**src/rtl/mips_seq_ctrl_pkg.sv**
```systemverilog
// Shared types, constants and helpers for the multi-cycle MIPS-subset sequencer.
// Holds funct codes, FSM state encoding, register reset image and 7-seg decode.
package mips_pkg;

    localparam int unsigned NREG = 32;
    localparam int unsigned DW   = 16;

    localparam logic [5:0] F_ADD = 6'b100000;
    localparam logic [5:0] F_AND = 6'b100100;
    localparam logic [5:0] F_OR  = 6'b100101;
    localparam logic [5:0] F_NOR = 6'b100111;
    localparam logic [5:0] F_SLL = 6'b000000;
    localparam logic [5:0] F_SRL = 6'b000010;

    typedef enum logic [1:0] {IDLE, READ, EXEC, WB} state_t;

    function automatic logic [DW-1:0] reg_init(input logic [4:0] idx);
        case (idx)
            5'd13:   reg_init = 16'd12;
            5'd14:   reg_init = 16'd38;
            5'd17:   reg_init = 16'd27;
            5'd18:   reg_init = 16'd150;
            5'd27:   reg_init = 16'd379;
            5'd29:   reg_init = 16'd142;
            5'd31:   reg_init = 16'd1508;
            default: reg_init = '0;
        endcase
    endfunction

    // Segment order is {a,b,c,d,e,f,g}, active high.
    function automatic logic [6:0] seg7(input logic [3:0] n);
        case (n)
            4'h0: seg7 = 7'b1111110;
            4'h1: seg7 = 7'b0110000;
            4'h2: seg7 = 7'b1101101;
            4'h3: seg7 = 7'b1111001;
            4'h4: seg7 = 7'b0110011;
            4'h5: seg7 = 7'b1011011;
            4'h6: seg7 = 7'b1011111;
            4'h7: seg7 = 7'b1110000;
            4'h8: seg7 = 7'b1111111;
            4'h9: seg7 = 7'b1111011;
            4'hA: seg7 = 7'b1110111;
            4'hB: seg7 = 7'b0011111;
            4'hC: seg7 = 7'b1001110;
            4'hD: seg7 = 7'b0111101;
            4'hE: seg7 = 7'b1001111;
            default: seg7 = 7'b1000111;
        endcase
    endfunction

endpackage

```
**src/rtl/mips_seq_ctrl_if.sv**
```systemverilog
// Instruction handshake and result bus of the MIPS sequencer.
interface mips_seq_ctrl_if;
    logic        in_valid;
    logic [31:0] instruction;
    logic        in_ready;
    logic        out_valid;
    logic [6:0]  out;
    logic        out_carry;
    logic        out_illegal;

    modport master (output in_valid, instruction,
                    input  in_ready, out_valid, out, out_carry, out_illegal);
    modport slave  (input  in_valid, instruction,
                    output in_ready, out_valid, out, out_carry, out_illegal);
endinterface

```
**src/rtl/mips_seq_ctrl_regfile.sv**
```systemverilog
// 32x16 register file: two combinational reads, one synchronous write, r0 fixed at 0.
module mips_regfile
    import mips_pkg::*;
#(
    parameter int unsigned NREG = 32,
    parameter int unsigned DW   = 16
) (
    input  logic                    clk,
    input  logic                    rst_n,
    input  logic [$clog2(NREG)-1:0] raddr_a,
    input  logic [$clog2(NREG)-1:0] raddr_b,
    output logic [DW-1:0]           rdata_a,
    output logic [DW-1:0]           rdata_b,
    input  logic                    we,
    input  logic [$clog2(NREG)-1:0] waddr,
    input  logic [DW-1:0]           wdata
);
    logic [DW-1:0] regs [NREG];

    always_ff @(posedge clk or negedge rst_n) begin
        if (!rst_n) begin
            for (int unsigned i = 0; i < NREG; i++) begin
                regs[i] <= DW'(reg_init(5'(i)));
            end
        end else if (we && waddr != '0) begin
            regs[waddr] <= wdata;
        end
    end

    assign rdata_a = (raddr_a == '0) ? '0 : regs[raddr_a];
    assign rdata_b = (raddr_b == '0) ? '0 : regs[raddr_b];
endmodule

```
**src/rtl/mips_seq_ctrl.sv**
```systemverilog
// Four-state sequencer (IDLE/READ/EXEC/WB) driving the ALU and register file.
// Result fields are registered at the WB edge, so out_valid appears the cycle after it.
module mips_seq_ctrl
    import mips_pkg::*;
(
    input  logic           clk,
    input  logic           rst_n,
    mips_seq_ctrl_if.slave bus
);
    state_t          state, state_nx;
    logic [31:0]     instr_q;
    logic [DW-1:0]   op_a, op_b, rd_a, rd_b;
    logic [DW:0]     result_q, alu_res;
    logic            illegal_q, alu_illegal;
    logic            rf_we;
    logic [4:0]      waddr;
    logic            out_valid_q, out_carry_q, out_illegal_q;
    logic [6:0]      out_q;

    mips_regfile #(.NREG(NREG), .DW(DW)) u_rf (
        .clk     (clk),
        .rst_n   (rst_n),
        .raddr_a (instr_q[25:21]),
        .raddr_b (instr_q[20:16]),
        .rdata_a (rd_a),
        .rdata_b (rd_b),
        .we      (rf_we),
        .waddr   (waddr),
        .wdata   (result_q[DW-1:0])
    );

    assign waddr = instr_q[29] ? instr_q[20:16] : instr_q[15:11];

    always_comb begin
        state_nx = state;
        rf_we    = 1'b0;
        case (state)
            IDLE: if (bus.in_valid) state_nx = READ;
            READ: state_nx = EXEC;
            EXEC: state_nx = WB;
            WB: begin
                state_nx = IDLE;
                rf_we    = !illegal_q;
            end
            default: state_nx = IDLE;
        endcase
    end

    always_comb begin
        alu_res     = '0;
        alu_illegal = 1'b0;
        if (instr_q[29]) begin
            alu_res = {1'b0, op_a} + {1'b0, instr_q[15:0]};
        end else begin
            case (instr_q[5:0])
                F_ADD: alu_res = {1'b0, op_a} + {1'b0, op_b};
                F_AND: alu_res = {1'b0, op_a & op_b};
                F_OR:  alu_res = {1'b0, op_a | op_b};
                F_NOR: alu_res = ~{1'b0, op_a | op_b};
                F_SLL: alu_res = {1'b0, op_b} << instr_q[10:6];
                F_SRL: alu_res = {1'b0, op_b} >> instr_q[10:6];
                default: alu_illegal = 1'b1;
            endcase
        end
    end

    always_ff @(posedge clk or negedge rst_n) begin
        if (!rst_n) begin
            state         <= IDLE;
            instr_q       <= '0;
            op_a          <= '0;
            op_b          <= '0;
            result_q      <= '0;
            illegal_q     <= 1'b0;
            out_valid_q   <= 1'b0;
            out_q         <= '0;
            out_carry_q   <= 1'b0;
            out_illegal_q <= 1'b0;
        end else begin
            state       <= state_nx;
            out_valid_q <= (state == WB);
            case (state)
                IDLE: if (bus.in_valid) instr_q <= bus.instruction;
                READ: begin
                    op_a <= rd_a;
                    op_b <= rd_b;
                end
                EXEC: begin
                    result_q  <= alu_res;
                    illegal_q <= alu_illegal;
                end
                WB: begin
                    out_q         <= seg7(result_q[3:0]);
                    out_carry_q   <= result_q[DW];
                    out_illegal_q <= illegal_q;
                end
                default: ;
            endcase
        end
    end

    assign bus.in_ready    = (state == IDLE);
    assign bus.out_valid   = out_valid_q;
    assign bus.out         = out_q;
    assign bus.out_carry   = out_carry_q;
    assign bus.out_illegal = out_illegal_q;
endmodule

```
**src/flat_wrapper.sv**
```systemverilog
// flat-port wrapper written by rule: the top's interface ports become plain ports
module mips_seq_ctrl_flat import mips_pkg::*;
  (clk, rst_n, bus_in_valid, bus_instruction, bus_in_ready, bus_out_valid, bus_out, bus_out_carry, bus_out_illegal);
  mips_seq_ctrl_if bus_i ();
  input  logic clk;
  input  logic rst_n;
  input wire logic [$bits(bus_i.in_valid)-1:0] bus_in_valid;
  input wire logic [$bits(bus_i.instruction)-1:0] bus_instruction;
  output wire logic [$bits(bus_i.in_ready)-1:0] bus_in_ready;
  output wire logic [$bits(bus_i.out_valid)-1:0] bus_out_valid;
  output wire logic [$bits(bus_i.out)-1:0] bus_out;
  output wire logic [$bits(bus_i.out_carry)-1:0] bus_out_carry;
  output wire logic [$bits(bus_i.out_illegal)-1:0] bus_out_illegal;
  assign bus_i.in_valid = bus_in_valid;
  assign bus_i.instruction = bus_instruction;
  assign bus_in_ready = bus_i.in_ready;
  assign bus_out_valid = bus_i.out_valid;
  assign bus_out = bus_i.out;
  assign bus_out_carry = bus_i.out_carry;
  assign bus_out_illegal = bus_i.out_illegal;
  mips_seq_ctrl u_core (.clk(clk), .rst_n(rst_n), .bus(bus_i));
endmodule
```
**config.mk**
```make
export PLATFORM = ihp-sg13g2
export DESIGN_NAME = mips_seq_ctrl_flat
export DESIGN_NICKNAME = d
export VERILOG_FILES = /design/src/rtl/mips_seq_ctrl_pkg.sv /design/src/rtl/mips_seq_ctrl_if.sv /design/src/rtl/mips_seq_ctrl_regfile.sv /design/src/rtl/mips_seq_ctrl.sv /design/src/flat_wrapper.sv
export SDC_FILE = /design/constraint.sdc
export NUM_CORES = 1
export LEC_CHECK = 0
export ABC_AREA = 1
export BUFFER_PORTS_ARGS = -buffer_cell sg13g2_buf_2
export CAP_MARGIN = 20
export CORE_ASPECT_RATIO = 1.75
export CORE_UTILIZATION = 60
export CTS_CLUSTER_SIZE = 8
export DETAILED_ROUTE_END_ITERATION = 10
export PLACE_DENSITY_LB_ADDON = 0.25
export SETUP_SLACK_MARGIN = 0.2
export SKIP_CTS_REPAIR_TIMING = 1
export SYNTH_ARGS = -nofsm -noshare
export SYNTH_HDL_FRONTEND = slang
export SYNTH_HIERARCHICAL = 1
export SYNTH_SLANG_ARGS = --single-unit
export TNS_END_PERCENT = 20
```
**constraint.sdc**
```tcl
create_clock -name clk -period 1.9 [get_ports clk]
set_input_delay 0.19 -clock clk [delete_from_list [all_inputs] [get_ports clk]]
set_output_delay 0.19 -clock clk [all_outputs]
set_load 0.02 [all_outputs]
```
## Word-level counts from Yosys, hierarchy flattened

Memories as Yosys holds them, arrays and structs flattened. A register that Yosys moved wholly into a read port is not among the register bits.
Index checks and enable logic that the tools add are counted.

| word-level totals | value |
|---|---|
| flip-flop bits (word level) | 597 |
| bits in read-only memories | 112 |
| input bits | 35 |
| output and inout port bits | 11 |
| logic and storage cells | 95 |
| memories kept | 1 |

| operators by class | value |
|---|---|
| add/sub/neg operators | 2 |
| $lt $le $gt $ge | 4 |
| equal/unequal tests | 9 |
| shift-type cells | 2 |
| muxes and demuxes | 19 |
| bitwise logic cells | 6 |
| reduce and logical (&&, ||, !) cells | 11 |

Memory list:

| name | words | width | rd ports | clocked after memory_dff | wr ports | RTL line | source |
|---|---|---|---|---|---|---|---|
| (no name shown) | 16 | 7 | 1 | 1 | 0 | mips_seq_ctrl_pkg.sv:32 | `case (n)` |

Operators with widths:

| kind | number |
|---|---|
| $bwmux W512 | 1 |
| $bmux W16 S5 | 2 |
| $mux W16 | 7 |
| $pmux W17 S6 | 1 |
| $demux W16 S5 | 1 |
| $add A16 B16 Y17 | 2 |
| $eq A6 B6 Y1 const B | 4 |
| $ge A6 B6 Y1 const B | 3 |
| $not A5 Y6 | 3 |
| $mux W17 | 1 |
| $not A16 Y17 | 1 |
| $shl A16 B5 Y17 | 1 |
| $shr A16 B5 Y17 | 1 |
| $and A16 B16 Y16 | 1 |
| $or A16 B16 Y16 | 1 |
| $logic_not A5 Y1 | 2 |
| $pmux W2 S4 | 1 |
| $eq A6 B2 Y1 const B | 1 |
| $logic_not A6 Y1 | 1 |
| $lt A6 B1 Y1 const B | 1 |
| $reduce_or A6 Y1 | 1 |
| $mux W5 | 1 |
| $reduce_bool A5 Y1 | 1 |
| $eq A2 B2 Y1 const B | 2 |
| 8 further kinds | 12 |

## Depth between registers and ports, before layout

Gate-level depths: netlist of run 1.

| depth | value |
|---|---|
| depth in word-level cells | 7 |
| gate-level depth with buffers | 23 |
| mapped depth without buffers | 23 |

## Modules after synthesis

The synthesis of run 1 kept the hierarchy.

By module, submodules not included:

| module | times used | cells an instance | area an instance (sq um) | seq. area each (sq um) |
|---|---|---|---|---|
| mips_regfile | 1 | 3819 | 53782.3 | 24298.4 |
| mips_seq_ctrl | 1 | 940 | 11828.8 | 4360.0 |

## Worst setup path before layout of run 1

OpenSTA, ideal clock, no wires.

| timing | value |
|---|---|
| kind | register -> register |
| start point | reg u_core.op_a[0] |
| end point | reg u_core.result_q[16] |
| library setup time | 118 ps |
| arrival | 1613 ps |
| data required time | 1782 ps |
| path slack | 168 ps |
| stages on the path, launching flop included | 23 |
| path buffers | 0 |
| period minus slack after synthesis | 1732 ps |
| cells stage by stage | dfrbpq_1 nand2_2 o21ai_1 nand2_2 nand2_2 nand2_2 nand3_1 nand3_1 nand2_2 nand3_1 nand2_2 nand2_2 a21oi_2 nand2_2 nand2_2 nand3_1 nand2_2 nand3_1 nand2_1 nand2_1 nand2_1 nand2_2 nand3_1 |

| on the way | value |
|---|---|
| cells in the longest elaborated chain, start to end | 3 |
| elaborated cells between the ends (all ways) | 4 |
| those cells by class | 2 x add/sub; 2 x mux |

RTL lines:

| item | RTL line | source |
|---|---|---|
| start, declared | mips_seq_ctrl.sv:12 | `logic [DW-1:0] op_a, op_b, rd_a, rd_b;` |
| start signal, assigned | mips_seq_ctrl.sv:85 | `op_a <= rd_a;` |
| $add A16 B16 Y17 | mips_seq_ctrl.sv:56 | `F_ADD: alu_res = {1'b0, op_a} + {1'b0, op_b};` |
| $pmux W17 S6 | mips_seq_ctrl.sv:55 | `case (instr_q[5:0])` |
| $mux W17 (*) | mips_seq_ctrl.sv:52 | `if (instr_q[29]) begin` |
| end signal, assigned | mips_seq_ctrl.sv:89 | `result_q <= alu_res;` |
| end, declared | mips_seq_ctrl.sv:13 | `logic [DW:0] result_q, alu_res;` |

Mark *: on every way between the ends. The rest lies on a longest branch, timed or not.
A chain may end at the register's enable or synchronous reset.

## Worst setup path after layout of run 1

Ends and elaborated chain as after synthesis.

==> summary.md, run 1 <==
| Metric | Value |
|---|---|
| Leakage power | 2660 nW |
| TAP cells | 0 |
| Clock latency of the later-clocked register in the worst-skew pair | 0.34 ns |
| Sink Count | 585 |
| Number of cells on the worst hold path | 3 |
| Iteration count of the initial detailed-routing pass | 6 |
| Setup repair after global routing missed its margin | true |
| # rows | 115 |
| Reg-to-reg setup timing slack | -0.15 ns |
| Via count of the first global-routing pass | 33700 |
| Number of different library cells in the post-synthesis netlist | 35 |
| Part of the total power dissipated in the clock network | 19.1% |
| Clock tree from TritonCTS | built |
| Max Buffers Root-to-Sink | 3 |
| Total global-route track usage | 16.3% |
| Worst setup slack after layout | -0.148 ns |
| Antenna viol nets, final | 0 |
| Start-to-end type of the worst setup path | reg2reg |
| GR Overflow Total | 0 |
| Number of warning messages in the yosys log | 5 |
| Final hold violation count | 0 |
| Total number of vias | 37900 |
| Proportion of power drawn by combinational gates | 39.3% |
| Required arrival time at the worst endpoint | 2.12 ns |
| CTS Root Buffer Type | buf_16 |
| Die Footprint | 135000 µm² |
| Clock transition at the register clock pins on the worst setup and hold paths after CTS | 0.03 ns |
| Register share of total power | 41.6% |
| Critical R2R Capture | u_core/result_q[16] |
| Post-synthesis sequential area ratio | 43.7% |
| Commonest non-fill, non-tap cells in the layout | nand2_1, o21ai_1, buf_1 |
| Average via count per standard cell | 7.03 |
| Number of I/O pins | 46 |
| Worst Clk Skew | 0.0139 ns |
| Number of remaining DRC errors | 0 |
| Crit path max fanout | 4 |
| Gate count after technology mapping | 4759 |
| Synthesis-to-finish area growth | 10.9% |
| Crit-path most repeated cell | nand3_1 |
| Fraction of final layout cells with drive strength greater than 1 | 10.3% |
| Total inserted antenna cells | 0 |
| Final GP Congestion | 0.635 |
| CP arrival | 2.27 ns |
| Outcome | complete, but fails checks |
| Synthesized netlist net count | 4794 |
| Capturing element type of the critical path | flip-flop |
| Area taken by multi-input logic gates | 29600 µm² |
| HP Class | in2reg |
| Worst-case vdd ir drop | 38100 µV |
| Internal power component | 0.0379 W |
| Count of buffer and inverter cells on the critical path | 0 |
| Number of port buffers | 40 |
| Switch share | 36.1% |
| Worst slew margin | 83.4% |
| Largest net degree at the start of global routing | 17 |
| Final worst hold slack | 0.0502 ns |
| Overall routed net length | 172000 µm |
| Wire length of the first global-routing pass | 252000 µm |
| Max-capacitance violation count | 0 |
| H-tree depth | 4 |
| Metal3 layer wire length in the routed design | 63800 µm |
| Avg WL per Cell | 31.9 µm |
| Flop and latch count out of synthesis | 585 |
| Routed length on Metal2 | 81700 µm |
| Number of filler instances in the final layout | 5476 |
| Setup Total Neg Slack | -0.568 ns |
| Placed wire-length estimate after detailed placement | 135000 µm |
| Total standard cell area after synthesis | 65600 µm² |
| Violations in the final reports | fanout limit, setup timing |
| Fin nets | 5416 |
| CP cell instances | nand2_2, o21ai_1, nand2_1, nand2_2, nand2_2, nand3_1, nand3_1, nand3_1, nand3_1, nand3_1, nand3_1, nand2b_2, nand2_1, a21oi_2, nand2_2, nand2_1, nand3_1, nand2b_1, nand2_1, nand3_1 |
| Area of the core | 109000 µm² |
| Die X | 285 µm |
| Initial Utilization | 60.5% |
| Most common cell after layout, fill and taps aside | nand2_1 |
| Portion of the clock cycle consumed by the worst path in the final layout | 108% |
| Worst Setup Start Kind | flip-flop |
| Synth Area per Inst | 13.8 µm² |
| Max-fanout violation count | 1 |
| Slew of the pin with the lowest slew margin | 0.416 ns |
| Minimum period implied by the final worst setup slack | 2.05 ns |
| Beginning of the worst register-to-register path | u_core/op_a[0] |
| Total power divided by cell area | 815 nW/µm² |
| TritonCTS buffer count | 91 |
| Depth of the most critical reg-to-reg path | 20 |
| Die Height | 472 µm |
| Achievable Freq | 488 MHz |
| Metal4 wirelength from detailed routing | 26300 µm |
| Slowest cell on the critical path | dfrbpq_2 |
| Sequential Area | 28700 µm² |
| Switching power | 0.0214 W |
| Terminating pin of the worst hold path | u_core/instr_q[7] |
| Antenna violations before repair | 0 |
| Hold_sp | bus_instruction[7] |
| Count of final setup violators | 5 |
| Crit-path leading delay family | simple AND/OR/NAND/NOR gates |
| Number of violations reported at the end of detailed-routing iteration 0 | 3980 |
| Slowest Stage Delay on Critical Path | 0.20 ns |
| Final max-slew violation count | 0 |
[Yosys cell counts]
cell type	number	area [µm²]
a21oi_1	357	3240
a21oi_2	13	189
a221oi_1	17	247
a22oi_1	129	1400
and2_1	11	99.8
buf_1	97	704
buf_16	19	862
buf_2	96	871
buf_4	160	2320
buf_8	39	920
dfrbpq_1	585	28700
inv_1	312	1700
inv_2	10	72.6
inv_4	3	32.7
inv_8	1	18.1
mux2_1	37	671
nand2_1	1389	10100
nand2_2	42	457
nand2b_1	43	390
nand2b_2	3	43.5
nand3_1	319	2890
nand3b_1	5	63.5
nand4_1	1	10.9
nor2_1	144	1050
nor2_2	26	283
nor2b_1	108	980
nor2b_2	11	140
nor3_1	12	109
nor3_2	7	114
nor4_1	2	21.8
o21ai_1	747	6780
or2_1	1	9.07
or4_1	1	14.5
xnor2_1	9	131
xor2_1	3	43.5
[worst max path at each step]
stage                        start                   to  slack, ns  cells past startpoint
floorplan           u_core/op_a[1]  u_core/result_q[16]       0.20                     22
global route        u_core/op_a[1]  u_core/result_q[15]      -0.30                     20
detailed placement  u_core/op_a[1]  u_core/result_q[14]      -0.13                     19
CTS                 u_core/op_a[1]  u_core/result_q[14]      -0.14                     19
finish              u_core/op_a[0]  u_core/result_q[16]      -0.15                     20
global placement    u_core/op_a[1]  u_core/result_q[15]      -0.09                     20
[cell families after synthesis]
group / synth area share (%)
DFF: 43.7
buffers and inverters: 11.4
and+or+nand+nor: 25.5
AOI/OAI and AO/OA: 18.1
xor gates and xnor gates: 0.265
muxes: 1.02
[power by group through the flow]
stage	Clock (W)	Combinational [W]	Sequential (W)
CTS	0.0113	0.0221	0.0246
floorplan	0	0.0159	0.0238
global placement	0	0.0216	0.0246
detailed placement	0	0.0220	0.0247
global route	0.0117	0.0254	0.0250
finish	0.0113	0.0233	0.0247
[routing by layer]
layer / track usage, % / part of all wire (%)
Metal5: 0 / 0.13
Metal4: 3.46 / 15
Metal3: 21.2 / 37
Metal2: 42.9 / 48
[sequential cells by signal, indices dropped and copies added (netlist names)]
name                    count
u_core/bus.out_carry        1
u_core/u_rf/regs          496
u_core/op_a                16
u_core/bus.out              7
u_core/state                2
u_core/result_q            17
u_core/illegal_q            1
u_core/bus.out_illegal      1
u_core/instr_q             27
u_core/op_b                16
u_core/bus.out_valid        1
[area by class of cell]
| cell class | count | area share (%) |
|---|---|---|
| clock inverters | 1 | 0.00748 |
| multi-input cells | 3437 | 40.7 |
| flip-flops and latches | 585 | 39.4 |
| repair buffers | 940 | 11.3 |
| inverters | 326 | 2.52 |
| clock buffers | 98 | 6.11 |
[per-stage QoR]
| step | utilization [%] | std cells | cell area (µm²) | power [W] | worst slack [ns] |
|---|---|---|---|---|---|
| 5_1_grt | 67.1 | 5387 | 72800 | 0.0621 | -0.301 |
| 3_3_place_gp | 62.0 | 5221 | 67300 | 0.0463 | -0.0880 |
| 3_5_place_dp | 62.0 | 5222 | 67300 | 0.0466 | -0.132 |
| 4_1_cts | 66.1 | 5321 | 71700 | 0.0580 | -0.141 |
| 6_report | 67.1 | 5387 | 72800 | 0.0593 | -0.148 |
| 2_1_floorplan | - | 4759 | 65600 | 0.0397 | 0.202 |
[tightest hold or removal path, stage by stage]
cell     delay (ns)
buf_2          0.06
nor2_1         0.04
a21oi_1        0.04
(Power assumes the default switching activity.)
==> inputs of run 2 (changes only) <==
- CAP_MARGIN: 20 -> 5
- CORE_UTILIZATION: 60 -> 58
==> summary.md, run 2 (synthesis gave the netlist of run 1 again) <==
| Metric | Value |
|---|---|
| Outcome | complete, but fails checks |
| Violations in the final reports | fanout limit, setup timing |
| Max Buffers Root-to-Sink | 3 |
| Start-to-end type of the worst setup path | reg2reg |
| CP cell instances | buf_1, nor2_2, nand3_1, buf_1, nor3_2, inv_2, buf_8, nor2_1, buf_2, buf_1, buf_2, nand2_2, nand3_1, o21ai_1, buf_4, nand3_1, nand2_2, nand3_1 |
| Switch share | 36.4% |
| TAP cells | 0 |
| HP Class | in2reg |
| Required arrival time at the worst endpoint | 2.11 ns |
| Overall routed net length | 177000 µm |
| Register share of total power | 41.5% |
| Biggest registers after layout | u_core/u_rf/regs (496), u_core/instr_q (27), u_core/result_q (17) |
| Average via count per standard cell | 7.04 |
| Internal power component | 0.0379 W |
| CTS Root Buffer Type | buf_16 |
| Placed wire-length estimate after detailed placement | 139000 µm |
| Count of final setup violators | 10 |
| Largest net degree at the start of global routing | 17 |
| Setup repair after global routing missed its margin | true |
| Number of flip-flops under the largest register name | 496 |
| Minimum period implied by the final worst setup slack | 2.01 ns |
| Switching power | 0.0217 W |
| GR Overflow Total | 0 |
| Capturing element type of the critical path | flip-flop |
| Number of remaining DRC errors | 0 |
| Number of cells on the worst hold path | 3 |
| Hold_sp | bus_instruction[10] |
| Slew of the pin with the lowest slew margin | 0.433 ns |
| Worst slew margin | 82.7% |
| Fin nets | 5443 |
| Final worst hold slack | 0.0450 ns |
| Clock latency of the later-clocked register in the worst-skew pair | 0.34 ns |
| Commonest non-fill, non-tap cells in the layout | nand2_1, o21ai_1, buf_1 |
| Register ranked first by flip-flop count | u_core/u_rf/regs |
| Critical R2R Capture | u_core/result_q[1] |
| Top Metal Used | Metal5 |
| Worst-case vdd ir drop | 24400 µV |
| Worst Clk Skew | 0.0105 ns |
| # rows | 117 |
| Setup Total Neg Slack | -0.650 ns |
| Die Height | 480 µm |
| Post-Layout Cell Count | 5414 |
| Die Footprint | 139000 µm² |
| Area of the core | 112000 µm² |
| Total global-route track usage | 16.1% |
| Wire length of the first global-routing pass | 255000 µm |
| CP arrival | 2.22 ns |
| Crit path max fanout | 5 |
| Final max-slew violation count | 0 |
| Avg WL per Cell | 32.6 µm |
| Max-fanout violation count | 1 |
| Sink Count | 585 |
| Number of violations reported at the end of detailed-routing iteration 0 | 4113 |
| Utilization of the core after routing | 65.3% |
| Slowest Stage Delay on Critical Path | 0.20 ns |
| Initial Utilization | 58.4% |
| Via count of the first global-routing pass | 33500 |
| Most common cell after layout, fill and taps aside | nand2_1 |
| Iteration count of the initial detailed-routing pass | 5 |
| Final hold violation count | 0 |
| Routed length on Metal2 | 84200 µm |
| Metal3 layer wire length in the routed design | 63500 µm |
| Portion of the clock cycle consumed by the worst path in the final layout | 106% |
| Achievable Freq | 498 MHz |
| Reg-to-reg setup timing slack | -0.11 ns |
| H-tree depth | 4 |
| Terminating pin of the worst hold path | u_core/instr_q[10] |
| Placed Cells | 5243 |
| Max-capacitance violation count | 0 |
| Die X | 289 µm |
| Synthesis-to-finish area growth | 11.7% |
| Clock transition at the register clock pins on the worst setup and hold paths after CTS | 0.03 ns |
| Crit-path most repeated cell | nand3_1 |
| Number of port buffers | 40 |
| Worst Setup Start Kind | flip-flop |
| Antenna viol nets, final | 0 |
| Final GP Congestion | 0.603 |
| Beginning of the worst register-to-register path | u_core/instr_q[0] |
| TritonCTS buffer count | 91 |
| Antenna violations before repair | 1 |
| Metal4 wirelength from detailed routing | 28800 µm |
| Proportion of power drawn by combinational gates | 39.5% |
| Depth of the most critical reg-to-reg path | 18 |
| Fraction of final layout cells with drive strength greater than 1 | 10.5% |
| Total power divided by cell area | 813 nW/µm² |
| Number of I/O pins | 46 |
| Total inserted antenna cells | 0 |
| Part of the total power dissipated in the clock network | 19.0% |
| Leakage power | 2880 nW |
| Clock tree from TritonCTS | built |
| Slowest cell on the critical path | dfrbpq_2 |
| Worst setup slack after layout | -0.109 ns |
| Total number of vias | 38100 |
run 2: worst max-delay path by stage:
stage / from / endpoint / slack, ns / cells after the start
after floorplan: u_core/op_a[1] / u_core/result_q[16] / 0.20 / 22
after global routing: u_core/op_a[1] / u_core/result_q[15] / -0.24 / 20
final: u_core/instr_q[0] / u_core/result_q[1] / -0.11 / 18
after CTS: u_core/instr_q[0] / u_core/result_q[2] / -0.20 / 13
after global placement: u_core/instr_q[0] / u_core/result_q[2] / -0.16 / 13
after detailed placement: u_core/instr_q[0] / u_core/result_q[2] / -0.17 / 13
run 2: final cells by class:
type	count	area, µm²
clock buffers	98	4450
clock inverters	1	5.44
fillers	5771	39000
inverters	326	1830
multi-input cells	3437	29600
flip-flops and latches	585	28700
repair buffers	967	8680
run 2: critical path, delay by kind of cell, from the launching register on:
kind | cells | cell delay (ns)
DFF | 1 | 0.20
and+or+nand+nor | 9 | 0.75
buffers and inverters | 8 | 0.77
AOI/OAI and AO/OA | 1 | 0.17
run 2: power by group through the flow:
stage	registers [W]	clock network, W	logic, W
after floorplan	0.0238	0	0.0159
after global placement	0.0247	0	0.0218
after detailed placement	0.0247	0	0.0222
after CTS	0.0246	0.0113	0.0224
after global routing	0.0250	0.0117	0.0255
final	0.0247	0.0113	0.0235
run 2: per-stage QoR:
step / setup slack, ns / cell area [µm²] / power, W
floorplan: 0.202 / 65600 / 0.0397
global placement: -0.156 / 67600 / 0.0465
detailed placement: -0.172 / 67600 / 0.0469
CTS: -0.201 / 72100 / 0.0583
global route: -0.240 / 73300 / 0.0622
finish: -0.109 / 73300 / 0.0596
run 2: layer usage:
metal	GRT usage [%]	up-vias
Metal1	-	17400
Metal2	43.1	17800
Metal3	20.1	2784
Metal4	4.09	57
Metal5	0	-
